$ cat config.mk
export PLATFORM = ihp-sg13g2
export DESIGN_NAME = load_store_unit
export DESIGN_NICKNAME = d
export VERILOG_FILES = /design/src/rtl/load_store_unit_pkg.sv /design/src/rtl/load_store_unit_sat_counter.sv /design/src/rtl/load_store_unit.sv
export SDC_FILE = /design/constraint.sdc
export NUM_CORES = 1
export LEC_CHECK = 0
export ABC_CLOCK_PERIOD_IN_PS = 4700
export BUFFER_PORTS_ARGS = -buffer_cell sg13g2_buf_2
export CORE_ASPECT_RATIO = 1.5
export CORE_UTILIZATION = 44
export DETAILED_ROUTE_END_ITERATION = 16
export GPL_TIMING_DRIVEN = 0
export PLACE_DENSITY = 0.78
export SLEW_MARGIN = 20
export SYNTH_ARGS = -nofsm -noshare
export SYNTH_HDL_FRONTEND = slang
export SYNTH_HIERARCHICAL = 1
export SYNTH_SLANG_ARGS = --single-unit
$ cat constraint.sdc
create_clock -name clock -period 4.7 [get_ports clock]
set_clock_uncertainty 0.2 [all_clocks]
set_input_delay 1.175 -clock clock [delete_from_list [all_inputs] [get_ports clock]]
set_output_delay 1.175 -clock clock [all_outputs]
set_load 0.005 [all_outputs]
$ cat src/rtl/load_store_unit_pkg.sv
// Shared constants for the load/store unit.
//   - FSM state encoding (IDLE, SETUP, ACCESS, HOLD, RESP)
//   - default implemented word-address width of the attached memory
//   - request address legality helper
package load_store_unit_pkg;

  localparam int DEF_MEM_AW = 12;

  typedef enum logic [2:0] {
    IDLE   = 3'd0,
    SETUP  = 3'd1,
    ACCESS = 3'd2,
    HOLD   = 3'd3,
    RESP   = 3'd4
  } lsu_state_e;

  // A byte address is illegal when it is not word aligned, or when it
  // reaches past the words the memory implements.
  function automatic logic addr_is_bad(input logic [31:0] addr, input int aw);
    return (addr[1:0] != 2'b00) || ((addr >> (aw + 2)) != 32'd0);
  endfunction

endpackage

$ cat src/rtl/load_store_unit_sat_counter.sv
// Saturating up-counter used for the load/store unit status counters.
// Ports:
//   clock  - rising-edge clock
//   reset  - asynchronous active-low reset, clears count
//   inc    - add one on the next edge (ignored once all ones)
//   count  - current value, width bits
module sat_counter #(
  parameter int width = 16
) (
  input  logic             clock,
  input  logic             reset,
  input  logic             inc,
  output logic [width-1:0] count
);

  logic [width-1:0] count_r;

  // Count register: increments on inc, sticks at the maximum value.
  always_ff @(posedge clock or negedge reset) begin
    if (!reset) begin
      count_r <= {width{1'b0}};
    end else if (inc && (count_r != {width{1'b1}})) begin
      count_r <= count_r + {{(width-1){1'b0}}, 1'b1};
    end else begin
      count_r <= count_r;
    end
  end

  assign count = count_r;

endmodule

$ cat src/rtl/load_store_unit.sv
// Load/store unit: accepts one word load or store at a time, runs it through
// a fixed SETUP/ACCESS/HOLD sequence against a simple synchronous-write,
// combinational-read memory, and returns a one-cycle response.
// Ports:
//   clock, reset                 - clock and asynchronous active-low reset
//   req_valid/req_ready          - request handshake (ready only in IDLE)
//   req_write/req_addr/req_wdata - store flag, byte address, store data
//   resp_valid/resp_rdata/resp_error - one-cycle completion, load data, reject
//   mem_ren/mem_wen/mem_addr/mem_din/mem_dout - memory port (word address)
//   rd_count/wr_count/err_count  - saturating completion counters
module load_store_unit
  import load_store_unit_pkg::*;
#(
  parameter int MEM_AW = DEF_MEM_AW,
  parameter int CNT_W  = 16
) (
  input  logic             clock,
  input  logic             reset,
  input  logic             req_valid,
  output logic             req_ready,
  input  logic             req_write,
  input  logic [31:0]      req_addr,
  input  logic [31:0]      req_wdata,
  output logic             resp_valid,
  output logic [31:0]      resp_rdata,
  output logic             resp_error,
  output logic             mem_ren,
  output logic             mem_wen,
  output logic [31:0]      mem_addr,
  output logic [31:0]      mem_din,
  input  logic [31:0]      mem_dout,
  output logic [CNT_W-1:0] rd_count,
  output logic [CNT_W-1:0] wr_count,
  output logic [CNT_W-1:0] err_count
);

  lsu_state_e  state_r;
  lsu_state_e  next_state_s;
  logic        accept_s;
  logic        bad_addr_s;
  logic        write_r;
  logic        err_r;
  logic        mem_ren_r;
  logic        mem_wen_r;
  logic [31:0] mem_addr_r;
  logic [31:0] mem_din_r;
  logic        resp_valid_r;
  logic        resp_error_r;
  logic [31:0] resp_rdata_r;
  logic        inc_rd_s;
  logic        inc_wr_s;
  logic        inc_err_s;

  assign accept_s   = req_valid && (state_r == IDLE);
  assign bad_addr_s = addr_is_bad(req_addr, MEM_AW);

  // State register.
  always_ff @(posedge clock or negedge reset) begin
    if (!reset) begin
      state_r <= IDLE;
    end else begin
      state_r <= next_state_s;
    end
  end

  // Next-state logic; illegal requests skip straight to the response.
  always_comb begin
    next_state_s = state_r;
    case (state_r)
      IDLE: begin
        if (accept_s) begin
          next_state_s = bad_addr_s ? RESP : SETUP;
        end else begin
          next_state_s = IDLE;
        end
      end
      SETUP:   next_state_s = ACCESS;
      ACCESS:  next_state_s = HOLD;
      HOLD:    next_state_s = RESP;
      RESP:    next_state_s = IDLE;
      default: next_state_s = IDLE;
    endcase
  end

  // Request latch, memory port and response registers. Enables and
  // resp_valid are decoded from the next state so they come straight from
  // flops. mem_addr/mem_din only change at acceptance of a legal request,
  // so they are stable across the whole access.
  always_ff @(posedge clock or negedge reset) begin
    if (!reset) begin
      write_r      <= 1'b0;
      err_r        <= 1'b0;
      mem_ren_r    <= 1'b0;
      mem_wen_r    <= 1'b0;
      mem_addr_r   <= 32'd0;
      mem_din_r    <= 32'd0;
      resp_valid_r <= 1'b0;
      resp_error_r <= 1'b0;
      resp_rdata_r <= 32'd0;
    end else begin
      mem_ren_r    <= (next_state_s == ACCESS) && !write_r;
      mem_wen_r    <= (next_state_s == ACCESS) && write_r;
      resp_valid_r <= (next_state_s == RESP);
      resp_error_r <= (next_state_s == RESP) && (accept_s ? bad_addr_s : err_r);
      if (accept_s) begin
        write_r      <= req_write;
        err_r        <= bad_addr_s;
        resp_rdata_r <= 32'd0;
        if (!bad_addr_s) begin
          mem_addr_r <= req_addr >> 2'd2;
          mem_din_r  <= req_wdata;
        end else begin
          mem_addr_r <= mem_addr_r;
          mem_din_r  <= mem_din_r;
        end
      end else if ((state_r == ACCESS) && !write_r) begin
        // Memory read data is only valid while mem_ren is high.
        resp_rdata_r <= mem_dout;
      end else begin
        resp_rdata_r <= resp_rdata_r;
      end
    end
  end

  // Counters update on the edge leaving RESP, so an aborted access never counts.
  assign inc_rd_s  = (state_r == RESP) && !err_r && !write_r;
  assign inc_wr_s  = (state_r == RESP) && !err_r && write_r;
  assign inc_err_s = (state_r == RESP) && err_r;

  sat_counter #(.width(CNT_W)) u_rd_cnt (
    .clock (clock),
    .reset (reset),
    .inc   (inc_rd_s),
    .count (rd_count)
  );

  sat_counter #(.width(CNT_W)) u_wr_cnt (
    .clock (clock),
    .reset (reset),
    .inc   (inc_wr_s),
    .count (wr_count)
  );

  sat_counter #(.width(CNT_W)) u_err_cnt (
    .clock (clock),
    .reset (reset),
    .inc   (inc_err_s),
    .count (err_count)
  );

  assign req_ready  = (state_r == IDLE);
  assign resp_valid = resp_valid_r;
  assign resp_rdata = resp_rdata_r;
  assign resp_error = resp_error_r;
  assign mem_ren    = mem_ren_r;
  assign mem_wen    = mem_wen_r;
  assign mem_addr   = mem_addr_r;
  assign mem_din    = mem_din_r;

endmodule

## Word-level counts from Yosys, hierarchy flattened

Cells that the tools add are included.

| word-level totals | value |
|---|---|
| flip-flop bits (word level) | 151 |
| logic and storage cells | 52 |

| operators by class | value |
|---|---|
| add/subtract/negate cells | 3 |
| equality and inequality tests | 9 |
| multiplexer cells | 6 |
| bitwise logic cells | 1 |
| reduce and logical (&&, ||, !) cells | 20 |

Operators with widths:

| cell | number |
|---|---|
| $mux 32 | 2 |
| $add 16x1->16 const B | 3 |
| $ne 16x16->1 const B | 3 |
| $reduce_bool 32->1 | 1 |
| $logic_and 1x1->1 | 12 |
| $pmux 3 s4 | 1 |
| $eq 3x2->1 const B | 3 |
| $eq 3x3->1 const B | 2 |
| $mux 3 | 2 |
| $reduce_bool 2->1 | 2 |
| $eq 3x1->1 const B | 1 |
| $logic_not 3->1 | 1 |
| $logic_not 1->1 | 2 |
| $reduce_and 2->1 | 1 |
| $logic_or 1x1->1 | 1 |
| $mux 1 | 1 |
| $not 1->1 | 1 |

## Longest topological paths before layout

Gate-level depths: netlist (run 1).

| logic depth | value |
|---|---|
| depth in word-level cells | 7 |
| gate-level depth with buffers | 7 |

## Cells and area by module

Netlist (run 1), hierarchy kept.

Modules (own cells, without submodules):

| module | times used | cells each | area an instance (µm²) |
|---|---|---|---|
| load_store_unit | 1 | 316 | 7366.5 |
| sat_counter | 3 | 68 | 1320.8 |

## Worst setup path before layout (run 1)

Ideal clock, no wire load.

| path | value |
|---|---|
| path kind | input-to-reg |
| start | input req_addr[29] |
| end | register mem_addr_r[0], in the netlist mem_addr[0] |
| setup time | 122 ps |
| arrival | 1914 ps |
| setup slack | 2464 ps |
| stages on the path | 6 |
| buffers on the path | 2 |
| cell sequence | nor4_1 -> nand3_1 -> nor3_2 -> buf_8 -> buf_16 -> mux2_1 |

| between the ends | value |
|---|---|
| cells in the longest elaborated chain, start to end | 4 |

RTL lines:

| item | RTL line | source |
|---|---|---|
| start, declared | load_store_unit.sv:22 | `input logic [31:0] req_addr,` |
| $reduce_bool 32->1 | load_store_unit_pkg.sv:20 | `return (addr[1:0] != 2'b00) \|\| ((addr >> (aw + 2)) != 32'd0);` |
| $logic_or 1x1->1 | load_store_unit_pkg.sv:20 |  |
| $not 1->1 (no line) | - |  |
| $reduce_and 2->1 (no line) | - |  |
| end signal, assigned | load_store_unit.sv:110 | `mem_addr_r <= req_addr >> 2'd2;` |
| end signal, assigned | load_store_unit.sv:113 | `mem_addr_r <= mem_addr_r;` |
| end, declared | load_store_unit.sv:45 | `logic [31:0] mem_addr_r;` |

No other way between the ends.
A chain may end at the register's enable or synchronous reset.

## Final worst setup path (run 1)

| path | value |
|---|---|
| start | input req_addr[14] |
| end | register mem_din_r[16], in the netlist mem_din[16] |

| between the ends | value |
|---|---|
| cells in the longest elaborated chain, start to end | 4 |

RTL lines:

| item | RTL line | source |
|---|---|---|
| $reduce_bool 32->1 | load_store_unit_pkg.sv:20 |  |
| $logic_or 1x1->1 | load_store_unit_pkg.sv:20 |  |
| $not 1->1 (no line) | - |  |
| $reduce_and 2->1 (no line) | - |  |
| end signal, assigned | load_store_unit.sv:111 | `mem_din_r <= req_wdata;` |
| end signal, assigned | load_store_unit.sv:114 | `mem_din_r <= mem_din_r;` |
| end, declared | load_store_unit.sv:46 | `logic [31:0] mem_din_r;` |

No other way between the ends.

==> results of run 1 <==
==> state kept, by name (all words and copies together) (netlist names) <==
name             cells
err_r                1
mem_addr            30
mem_din             32
mem_ren              1
mem_wen              1
resp_error           1
resp_rdata          32
resp_valid           1
state_r              2
u_err_cnt/count     16
u_rd_cnt/count      16
u_wr_cnt/count      16
write_r              1
==> worst register-to-register path, delay by kind of cell (launching register included) <==
family	cells	stage delay [ns]
multiplexers	1	0.21
buffers and inverters	5	1.08
AND/OR/NAND/NOR	3	0.46
flip-flops	1	0.17
==> final timing paths <==
kind                               from             to  slack (ns)  cells past startpoint
setup / recovery           req_addr[14]    mem_din[16]        1.89                      9
hold / removal             mem_addr[16]   mem_addr[16]        0.07                      1
max in group asynchronous         reset   mem_addr[26]        2.55                      5
hold reg to reg            mem_addr[16]   mem_addr[16]        0.07                      1
setup reg to reg             resp_valid    mem_din[16]        2.45                      9
min in group asynchronous         reset  resp_rdata[5]        1.10                      3
==> per-layer routing <==
layer   up-vias  share of wire (%)  global-route usage [%]
Metal4        0               0.70                       0
Metal5        -                  0                       0
Metal3       45                 47                    14.6
Metal1     2583                  -                       -
Metal2     2172                 52                    21.8
==> synthesized netlist by cell type <==
master	number	area, um2
mux2_1	51	925
nor2b_1	21	191
nor4_2	1	21.8
a21o_1	5	63.5
nand2_2	1	10.9
and2_1	16	145
xor2_1	9	131
nor3_1	4	36.3
and2_2	3	32.7
inv_1	37	201
nand3_1	6	54.4
a21oi_1	31	281
and3_1	7	88.9
nand4_1	12	131
and4_2	6	98.0
or2_1	3	27.2
dfrbpq_1	150	7350
buf_4	3	43.5
a22oi_1	3	32.5
o21ai_1	33	299
buf_8	2	47.2
and4_1	9	131
nor3_2	2	32.7
nor4_1	6	65.3
buf_2	6	54.4
buf_1	5	36.3
nand2_1	45	327
tielo	1	7.26
buf_16	4	181
nor2_1	33	240
nand2b_1	5	45.4
==> final cells by class <==
type	instances	area, um2	area share (%)
timing repair buffer	286	2520	16.4
multi-input combinational	312	3410	22.1
clock inverter	10	54.4	0.353
sequential	150	7350	47.7
tie	2	14.5	0.0942
inverter	37	201	1.31
clock buffer	49	1500	9.76
buffer	20	363	2.35
==> power groups by stage <==
stage                     clock, mW  sequential, mW  combinational, mW
after floorplan                   0            1.79             0.0242
after global placement            0            1.80             0.0933
after detailed placement          0            1.80              0.105
after CTS                      1.47            1.78              0.105
after global routing           1.53            1.78              0.116
final                          1.45            1.78              0.104
==> stage by stage <==
step / utilization, % / area (um2) / total power [mW] / hold WS [ns]
5_1_grt: 61.3 / 15400 / 3.43 / 0.0779
4_1_cts: 61.3 / 15400 / 3.36 / 0.0730
6_report: 61.3 / 15400 / 3.34 / 0.0701
3_3_place_gp: 53.9 / 13600 / 1.89 / 0.0654
2_1_floorplan: - / 11300 / 1.82 / 0.0606
3_5_place_dp: 55.1 / 13900 / 1.90 / 0.0655
==> logic make-up after synthesis <==
kind of cell              share of synthesized area [%]
xor gates and xnor gates                           1.15
DFF                                                64.9
AOI/OAI and AO/OA                                  5.97
muxes                                              8.17
buffers and inverters                              4.98
other                                            0.0641
and+or+nand+nor                                    14.8
==> impl_results.md, run 1 <==
* Outcome: finished with violations
* Violated checks: fanout limit
* PortBufs at between 200 and 250
* Total global-route track usage at under 10%
* Metal4 WL post-DR at between 150 and 200 um
* Final WL at 25,300 um
* Final Wtd Congestion at roughly 0.60
* # clock sinks at 150
* Hpwl dp at 19,900 um
* Share of layout cells above drive strength 1 at between 30% and 40%
* Post-Synthesis Cell Area at 0.0113 mm2
* Slowest stage cell on the critical path: buf_1
* Initial antenna violation count at 0
* WL per Instance at slightly below 30 um
* Worst-Skew Late Latency at about 0.36 ns
* DR pass1 iterations at 4
* CTS clk-pin slew, worst paths at around 0.020 ns
* WL Metal3 at 12,000 um
* Peak supply drop at around 3100 uV
* CTS Hold Bufs at 0
* Syn_area_per_cell at around 22 um2
* Final period utilization at roughly 60%
* Hold crit path type: register to register
* Tapcells at 0
* Diodes inserted at 0
* Crit Path Max Fanout at 8
* Vias per Instance at ~5.5
* NetSw at between 0.5 and 0.6 mW
* Core Area at 0.0252 mm2
* Routed vias at ~4.8k
* F_max at roughly 360 MHz
* Required time of the critical path at 4.74 ns
* Die area at 0.0384 mm2
* Filler cell count at 1,234
* Worst setup margin at approximately 1.9 ns
* Antenna Nets Post-Route at 0
* RSZ-0062 raised after global routing: no
* Slew Viols, Final at 0
* Die X at roughly 170 um
* Clock power frac at 43.5%
* Final Hold Viols at 0
* Synth unique cells at 31
* Pint at 2.83 mW
* DP Worst Slack at ~1.5 ns
* CP peak stage delay at 0.40 ns
* Cells after Synth at between 500 and 600
* Worst EP arrival at 2.85 ns
* TritonCTS clock tree: done
* Ports placed on the boundary at between 200 and 250
* CTS resizes at 0
* CTS max path bufs at 3
* Leak Pwr at approximately 740 nW
* Largest net degree at the start of global routing at 17
* Rows at between 50 and 60
* Setup violators final at 0
* Seq/Total Area, Yosys at approximately two thirds
* Post-CTS setup buffer count at 0
* Commonest non-fill, non-tap cell in the layout: buf_2
* Pwr dens at approximately 220 mW/mm2
* Setup TNS at 0 ns
* Sequential Power Share at ~53%
* Crit-path most repeated cell: buf_1
* Max cap viols at 0
* Crit path buffers/inverters at 5
* Nets at 958
* Worst path cell trace: buf_2, nor4_1, nand3_1, nor3_2, buf_8, buf_1, buf_16, buf_1, mux2_1
* WL Metal2 at between 10,000 and 15,000 um
* Commonest non-fill, non-tap cells in the layout: 252 x buf_2, 150 x dfrbpq_1, 51 x mux2_1
* Root buf cell: buf_8
* CP Class: input pin to register
* Depth of the CTS H-tree at 5
* Switching share of power at roughly 15%
* Residual DRC count at 0
* Yosys reg bits at 150
* Starting Density at between 40% and 50%
* Max-fanout violation count at 1
* Synthesis warning total at 6
* First DRT Iteration DRCs at ~240
* Die height at 232 um
* Gate power share at 3.1%
* First-pass GRT wire length at slightly below 40,000 um
* Slew headroom at around four fifths
* Crit. End Element: register
* Num CTS Buffers at 49
* Crit path max-delay family: buffers and inverters
* Final non-filler cell total at 866
* Vias in the first global route at about 5.2k
* Slew @ Worst Pin at 0.503 ns
* Critical path launch point type: input pin
* Layout area overhead at 36.1%
* Placed cell count at slightly above 800
* Total gr overflow at 0
* Crit path time final at approximately 2.8 ns
Note: power is estimated with default switching activity, not from simulation.
==> inputs of run 2 (changes only) <==
- ABC_AREA: unset -> 1
- ABC_CLOCK_PERIOD_IN_PS: 4700 -> 2750
- PLACE_DENSITY: 0.78 -> 0.76
- clock period: 4.7 -> 2.75 ns (I/O delays scaled with it)
==> run 2 against run 1 <==
  * The flow still finishes with violations (fanout limit)
  * Synthesized cell count rose by 44%
  * Utilization fell by 1.9 points
  * Global-route usage rose by 0.40 points
  * Worst hold slack barely moved
  * Register-to-register slack got worse by 2.2 ns
  * Count of clock-buffer cells in the layout did not move
  * Area after synthesis rose by 13%
  * Via count rose by 30%
  * Die area rose by 11%
  * Sequential power rose by 75%
  * Combinational power rose to 3.2 times the previous value
==> impl_results.md, run 2 <==
* Die height at 244 um (was 232 um)
* Required time of the critical path at 2.79 ns (was 4.74 ns)
* Core Area at 0.0289 mm2 (was 0.0252 mm2)
* Critical path launch point type: register (was input pin)
* PortBufs at 246 (unchanged)
* Die area at 0.0427 mm2 (was 0.0384 mm2)
* WL per Instance at 26.5 um (was 29.2 um)
* Tapcells at 0 (unchanged)
* RSZ-0062 raised after global routing: no (unchanged)
* Violated checks: fanout limit (unchanged)
* Final period utilization at a little over 90%
* Initial antenna violation count at 0 (unchanged)
* Metal4 Track Usage GR at 0% (unchanged)
* Num CTS Buffers at 49 (unchanged)
* Pwr dens at 347 mW/mm2 (was 217 mW/mm2)
* CP Class: register to register (was input pin to register)
* WL Metal3 at 12,200 um (was 12,000 um)
* Total power at 5.96 mW (was 3.34 mW)
* Crit path buffers/inverters at 2 (was 5)
* Nets at 1,215 (was 958)
* Clock power frac at 42.0% (was 43.5%)
* Final Wtd Congestion at 0.593 (was 0.595)
* Outcome: finished with violations (unchanged)
* Metal4 WL post-DR at 660 um (was 178 um)
* Hold crit path type: register to register (unchanged)
* CTS Hold Bufs at 0 (unchanged)
* Ports placed on the boundary at 249 (unchanged)
* Largest net degree at the start of global routing at 17 (unchanged)
* Final hold slack at 0.0696 ns (was 0.0701 ns)
* Yosys top cell area share at 57.2% (was 64.9%)
* First DRT Iteration DRCs at 298 (was 236)
* Synth unique cells at 26 (was 31)
* Slew Viols, Final at 0 (unchanged)
* Synth cell count leaders: 151 x nand2_1, 150 x dfrbpq_1, 75 x nand2_2 (was 150 x dfrbpq_1, 51 x mux2_1, 45 x nand2_1)
* Most Crowded Layer GR: Metal2 (unchanged)
* NetSw at 1.00 mW (was 0.511 mW)
* Seq/Total Area, Yosys at 57.2% (was 64.9%)
* Slew headroom at 70.7% (was 79.9%)
* Commonest non-fill, non-tap cells in the layout: 261 x buf_2, 151 x nand2_1, 150 x dfrbpq_1 (was 252 x buf_2, 150 x dfrbpq_1, 51 x mux2_1)
* First-pass GRT wire length at 44,800 um (was 38,600 um)
* Count leader, synth: nand2_1 (was dfrbpq_1)
* CTS clk-pin slew, worst paths at 0.03 ns (was 0.02 ns)
* Global Route Metal2 Usage at 25.6% (was 21.8%)
* Total gr overflow at 0 (unchanged)
* CTS max path bufs at 3 (unchanged)
* Area leader, netlist: dfrbpq_1 (unchanged)
* Crit. End Element: register (unchanged)
* WL Metal2 at 16,900 um (was 13,100 um)
* Hpwl dp at 23,300 um (was 19,900 um)
* Post-Synthesis Cell Area at 0.0129 mm2 (was 0.0113 mm2)
* Diodes inserted at 0 (unchanged)
* Slowest stage cell on the critical path: nand4_1 (was buf_1)
* TritonCTS clock tree: done (unchanged)
* Total global-route track usage at 9.31% (was 8.91%)
* Routed vias at 6,238 (was 4,800)
* Slew @ Worst Pin at 0.734 ns (was 0.503 ns)
* Peak supply drop at 6340 uV (was 3140 uV)
* Pint at 4.95 mW (was 2.83 mW)
* Die X at 175 um (was 166 um)
* Gate power share at 5.6% (was 3.1%)
* Crit path time final at between 2 and 2.5 ns
* Crit Path Max Fanout at 8 (unchanged)
* Share of layout cells above drive strength 1 at 37.0% (was 37.3%)
* Worst-Skew Late Latency at 0.37 ns (was 0.36 ns)
* Syn_area_per_cell at 17.2 um2 (was 21.8 um2)
* Starting Density at 44.4% (was 45.0%)
* Final WL at 29,800 um (was 25,300 um)
* F_max at 400 MHz
* Synthesis warning total at 6 (unchanged)
* Ys flop type: dfrbpq_1 (unchanged)
* Depth of the CTS H-tree at 5 (unchanged)
* Leak Pwr at 852 nW (was 737 nW)
* Rows at 55 (was 51)
* Sequential Power Share at 52.4% (was 53.4%)
* Yosys reg bits at 150 (unchanged)
* Vias in the first global route at 6,281 (was 5,169)
* CP peak stage delay at 0.30 ns (was 0.40 ns)
* Worst path cell trace: nand2_2, nor3_2, nand4_1, nor3_2, nand3_1, nor3_2, nand3_1, nand2_2, buf_8, buf_1, nand2_2, nand2_1 (was buf_2, nor4_1, nand3_1, nor3_2, buf_8, buf_1, buf_16, buf_1, mux2_1)
* Grt Metal3 use at 13.2% (was 14.6%)
* DR pass1 iterations at 5 (was 4)
* Max cap viols at 0 (unchanged)
* Top cells by area, synth: dfrbpq_1 57%, nand2_1 8.5%, nand2_2 6.4% (was dfrbpq_1 65%, mux2_1 8.2%, nand2_1 2.9%)
* # clock sinks at 150 (unchanged)
* Residual DRC count at 0 (unchanged)
* Layout area overhead at 33.5% (was 36.1%)
* Crit path max-delay family: simple AND/OR/NAND/NOR gates (was buffers and inverters)
* Max-fanout violation count at 1 (unchanged)
* Antenna Nets Post-Route at 0 (unchanged)
* Worst EP arrival at 2.54 ns (was 2.85 ns)
* Switching share of power at 16.8% (was 15.3%)
* Commonest non-fill, non-tap cell in the layout: buf_2 (unchanged)
* Cells after Synth at 748 (was 520)
* Root buf cell: buf_8 (unchanged)
* Final Hold Viols at 0 (unchanged)
* Vias per Instance at 5.55 (was 5.54)
* Setup violators final at 0 (unchanged)
[run 2: timing repair]
action	in CTS	in global routing
setup buffers	0	5
resized for setup	0	1
endpoints found under the setup margin	0	24
hold endpoints to repair	0	0
[run 2: cells by family after synthesis]
| group | synth area share, % |
|---|---|
| AND/OR/NAND/NOR | 29.3 |
| other | 0.0565 |
| XOR/XNOR | 2.37 |
| buffers and inverters | 7.42 |
| flip-flops | 57.2 |
| AO/OA/AOI/OAI | 3.67 |
[run 2: final cells by class]
cell class                 count  area (um2)
fill                        1557       11800
sequential                   150        7350
multi-input combinational    489        4550
timing repair buffer         315        2740
clock buffer                  49        1500
buffer                        38         559
inverter                      70         396
clock inverter                10        54.4
tie                            2        14.5
[run 2: worst paths after layout]
kind | from | endpoint | slack (ns) | cells past startpoint
min in group asynchronous | reset | mem_addr[15] | 0.65 | 3
max in group asynchronous | reset | mem_addr[28] | 0.92 | 6
min | mem_addr[29] | mem_addr[29] | 0.07 | 1
min reg2reg | mem_addr[29] | mem_addr[29] | 0.07 | 1
max reg2reg | u_rd_cnt/count[0] | u_rd_cnt/count[2] | 0.25 | 12
max | u_rd_cnt/count[0] | u_rd_cnt/count[2] | 0.25 | 12
[run 2: through the flow]
stage          cell area, um2  TNS, ns  utilization (%)  setup WS (ns)  cells
3_5_place_dp            15600        0             53.8          0.183   1059
6_report                17200        0             59.3          0.253   1123
2_1_floorplan           12900        0                -          0.816    749
3_3_place_gp            15100   -27.12             52.2         -0.250    995
5_1_grt                 17200        0             59.3         0.0537   1123
4_1_cts                 17100        0             59.1          0.125   1118
[run 2: routing by layer]
layer   share of wire (%)  vias to the layer above
Metal5                  0                        -
Metal1                  -                     3283
Metal2                 57                     2838
Metal4                2.2                        0
Metal3                 41                      117
[run 2: power by group through the flow]
stage	sequential (mW)	clock (mW)	combinational (mW)
finish	3.12	2.50	0.335
global route	3.13	2.63	0.370
CTS	3.12	2.53	0.339
detailed placement	3.15	0	0.336
global placement	3.15	0	0.309
floorplan	3.14	0	0.158
==> inputs of run 3 (changes only) <==
- CORE_UTILIZATION: 44 -> 52
- GPL_TIMING_DRIVEN: 0 -> unset
- PLACE_DENSITY: 0.76 -> 0.87
==> run 3 against run 2 <==
  * Utilization grew 9.9 points
  * First-iteration DRC count grew 12%
  * Routed wire length shrank 4.1%
  * Critical path depth shrank 1
  * Largest cell class unchanged
  * The flow still finishes with violations (fanout limit)
  * Design area shrank 2.7%
  * Sequential share of layout area grew 1.2 points
  * Non-clock buffer count shrank 26
  * Highest routed layer unchanged
==> impl_results.md, run 3 (synthesis gave the netlist of run 2 again) <==
* RR Endpoint: u_wr_cnt/count[8] (was u_rd_cnt/count[2])
* CTS clk-pin slew, worst paths at 0.03 ns (about the same)
* Layout area overhead at 29.8% (was 33.5%)
* Antenna Nets Post-Route at 0 (unchanged)
* Worst EP arrival at 2.55 ns (was 2.54 ns)
* Ports placed on the boundary at 249 (unchanged)
* Rows at 50 (was 55)
* CP startpoint: u_wr_cnt/count[0] (was u_rd_cnt/count[0])
* Worst path cell trace: nand2_2, nor3_2, nand4_1, nor3_2, nand3_1, nor3_2, nand3_1, nand2_2, buf_2, nand2_1, nand2_1 (was nand2_2, nor3_2, nand4_1, nor3_2, nand3_1, nor3_2, nand3_1, nand2_2, buf_8, buf_1, nand2_2, nand2_1)
* Vias per Instance at 5.62 (was 5.55)
* Largest net degree at the start of global routing at 17 (unchanged)
* Critical Path End: u_wr_cnt/count[8] (was u_rd_cnt/count[2])
* Final WL at 28,600 um (was 29,800 um)
* Placed cell count at 1,038 (was 1,059)
* Slew headroom at 76.3% (was 70.7%)
* Cell area after layout at 0.0167 mm2 (was 0.0172 mm2)
* # clock sinks at 150 (unchanged)
* Routed vias at 6,163 (was 6,238)
* Post-CTS setup buffer count at 0 (unchanged)
* Reg2Reg Launch Point: u_wr_cnt/count[0] (was u_rd_cnt/count[0])
* Tapcells at 0 (unchanged)
* Violated checks: fanout limit (unchanged)
* Slew @ Worst Pin at 0.595 ns (was 0.734 ns)
* Leak Pwr at 590 nW (was 852 nW)
* PortBufs at 246 (unchanged)
* Setup violators final at 0 (unchanged)
* Crit path time final at 2.52 ns (was 2.50 ns)
* Vias in the first global route at 6,046 (was 6,281)
* CTS resizes at 0 (unchanged)
* Outcome: finished with violations (unchanged)
* Final Wtd Congestion at 0.592 (was 0.593)
* Total global-route track usage at 10.2% (was 9.31%)
* Final period utilization at 91.5% (was 90.8%)
* Share of layout cells above drive strength 1 at 35.8% (was 37.0%)
* Initial antenna violation count at 0 (unchanged)
* Flop2flop setup slack at 0.23 ns (was 0.25 ns)
* First-pass GRT wire length at 43,000 um (was 44,800 um)
* Crit path max-delay family: simple AND/OR/NAND/NOR gates (unchanged)
* Slowest stage cell on the critical path: nand3_1 (was nand4_1)
* F_max at 397 MHz (was 400 MHz)
* Crit-path most repeated cell: nor3_2
* RSZ-0062 raised after global routing: no (unchanged)
* Diodes inserted at 0 (unchanged)
* Commonest non-fill, non-tap cells in the layout: 251 x buf_2, 151 x nand2_1, 150 x dfrbpq_1 (was 261 x buf_2, 151 x nand2_1, 150 x dfrbpq_1)
* TritonCTS clock tree: done (unchanged)
* Hpwl dp at 22,400 um (was 23,300 um)
* Required time of the critical path at 2.79 ns (about the same)
* Residual DRC count at 0 (unchanged)
* Die X at 163 um (was 175 um)
* Core Area at 0.0241 mm2 (was 0.0289 mm2)
* Crit path buffers/inverters at 1 (was 2)
* Critical path depth at 11 (was 12)
* Die height at 228 um (was 244 um)
* CP peak stage delay at 0.29 ns (was 0.30 ns)
* CTS max path bufs at 3 (unchanged)
* CP Class: register to register (unchanged)
* Hold crit path type: register to register (unchanged)
* Critical path launch point type: register (unchanged)
* Worst-Skew Late Latency at 0.36 ns (was 0.37 ns)
* Crit. End Element: register (unchanged)
* First DRT Iteration DRCs at 333 (was 298)
* Depth of the CTS H-tree at 5 (unchanged)
* WL per Instance at 26.0 um (was 26.5 um)
* R2R cell count at 11 (was 12)
* Crit Path Max Fanout at 8 (unchanged)
* Root buf cell: buf_8 (unchanged)
* Peak supply drop at 8230 uV (was 6340 uV)
* Die area at 0.0372 mm2 (was 0.0427 mm2)
* Max cap viols at 0 (unchanged)
* Cell Area, Placed at 0.0151 mm2 (was 0.0156 mm2)
* Num CTS Buffers at 49 (unchanged)
* Slew Viols, Final at 0 (unchanged)
* DR pass1 iterations at 5 (unchanged)
* Final core utilization at 69.2% (was 59.3%)
* Nets at 1,189 (was 1,215)
* Final non-filler cell total at 1,097 (was 1,123)
* Starting Density at 53.3% (was 44.4%)
* Setup TNS at 0 ns (unchanged)
* Max-fanout violation count at 1 (unchanged)
* Total gr overflow at 0 (unchanged)
* Final hold slack at 0.0743 ns (was 0.0696 ns)
* Final Hold Viols at 0 (unchanged)
* CTS Hold Bufs at 0 (unchanged)
* Pwr dens at 355 mW/mm2 (was 347 mW/mm2)
* Commonest non-fill, non-tap cell in the layout: buf_2 (unchanged)
-- run 3: cell count changes in the layout (fill, tap and decap cells not counted) --
cell / change
buf_1: -4
buf_2: -10
buf_8: -6
buf_16: -4
buf_4: -2
-- run 3: worst register-to-register path, stage delays in order (launching register included) --
cell and delay, ns:
dfrbpq_1 0.24, nand2_2 0.10, nor3_2 0.15, nand4_1 0.26, nor3_2 0.21, nand3_1 0.24
nor3_2 0.21, nand3_1 0.29, nand2_2 0.20, buf_2 0.18, nand2_1 0.08, nand2_1 0.05
-- run 3: metrics by stage --
stage / power (mW) / setup WS (ns)
global route: 6.09 / 0.0220
global placement: 3.45 / 0.495
CTS: 5.95 / 0.232
floorplan: 3.30 / 0.816
finish: 5.93 / 0.234
detailed placement: 3.47 / 0.336
-- run 3: worst min path at each step --
| stage | from | cells past startpoint | end |
|---|---|---|---|
| finish | mem_addr[24] | 1 | mem_addr[24] |
| global route | mem_addr[24] | 1 | mem_addr[24] |
| CTS | mem_addr[24] | 1 | mem_addr[24] |
| detailed placement | mem_addr[19] | 1 | mem_addr[19] |
| global placement | mem_addr[20] | 1 | mem_addr[20] |
| floorplan | write_r | 1 | mem_ren |
-- run 3: power breakdown --
part | switching, mW | internal (mW)
Combinational | 0.173 | 0.155
Clock | 0.747 | 1.73
Sequential | 0.0631 | 3.06
-- run 3: cell type report --
| cell class | instances | area [um2] |
|---|---|---|
| Clock buffer | 49 | 1500 |
| Clock inverter | 10 | 54.4 |
| Fill cell | 1128 | 7440 |
| Inverter | 70 | 396 |
| Multi-Input combinational cell | 489 | 4550 |
| Sequential cell | 150 | 7350 |
| Tie cell | 2 | 14.5 |
| Timing Repair Buffer | 327 | 2830 |
-- run 3: routing by layer --
metal / track usage [%] / up-vias / wire, um
Metal1: - / 3225 / -
Metal2: 27.4 / 2766 / 16000
Metal3: 14.5 / 172 / 11600
Metal4: 0.157 / 0 / 973
Metal5: 0 / - / 0
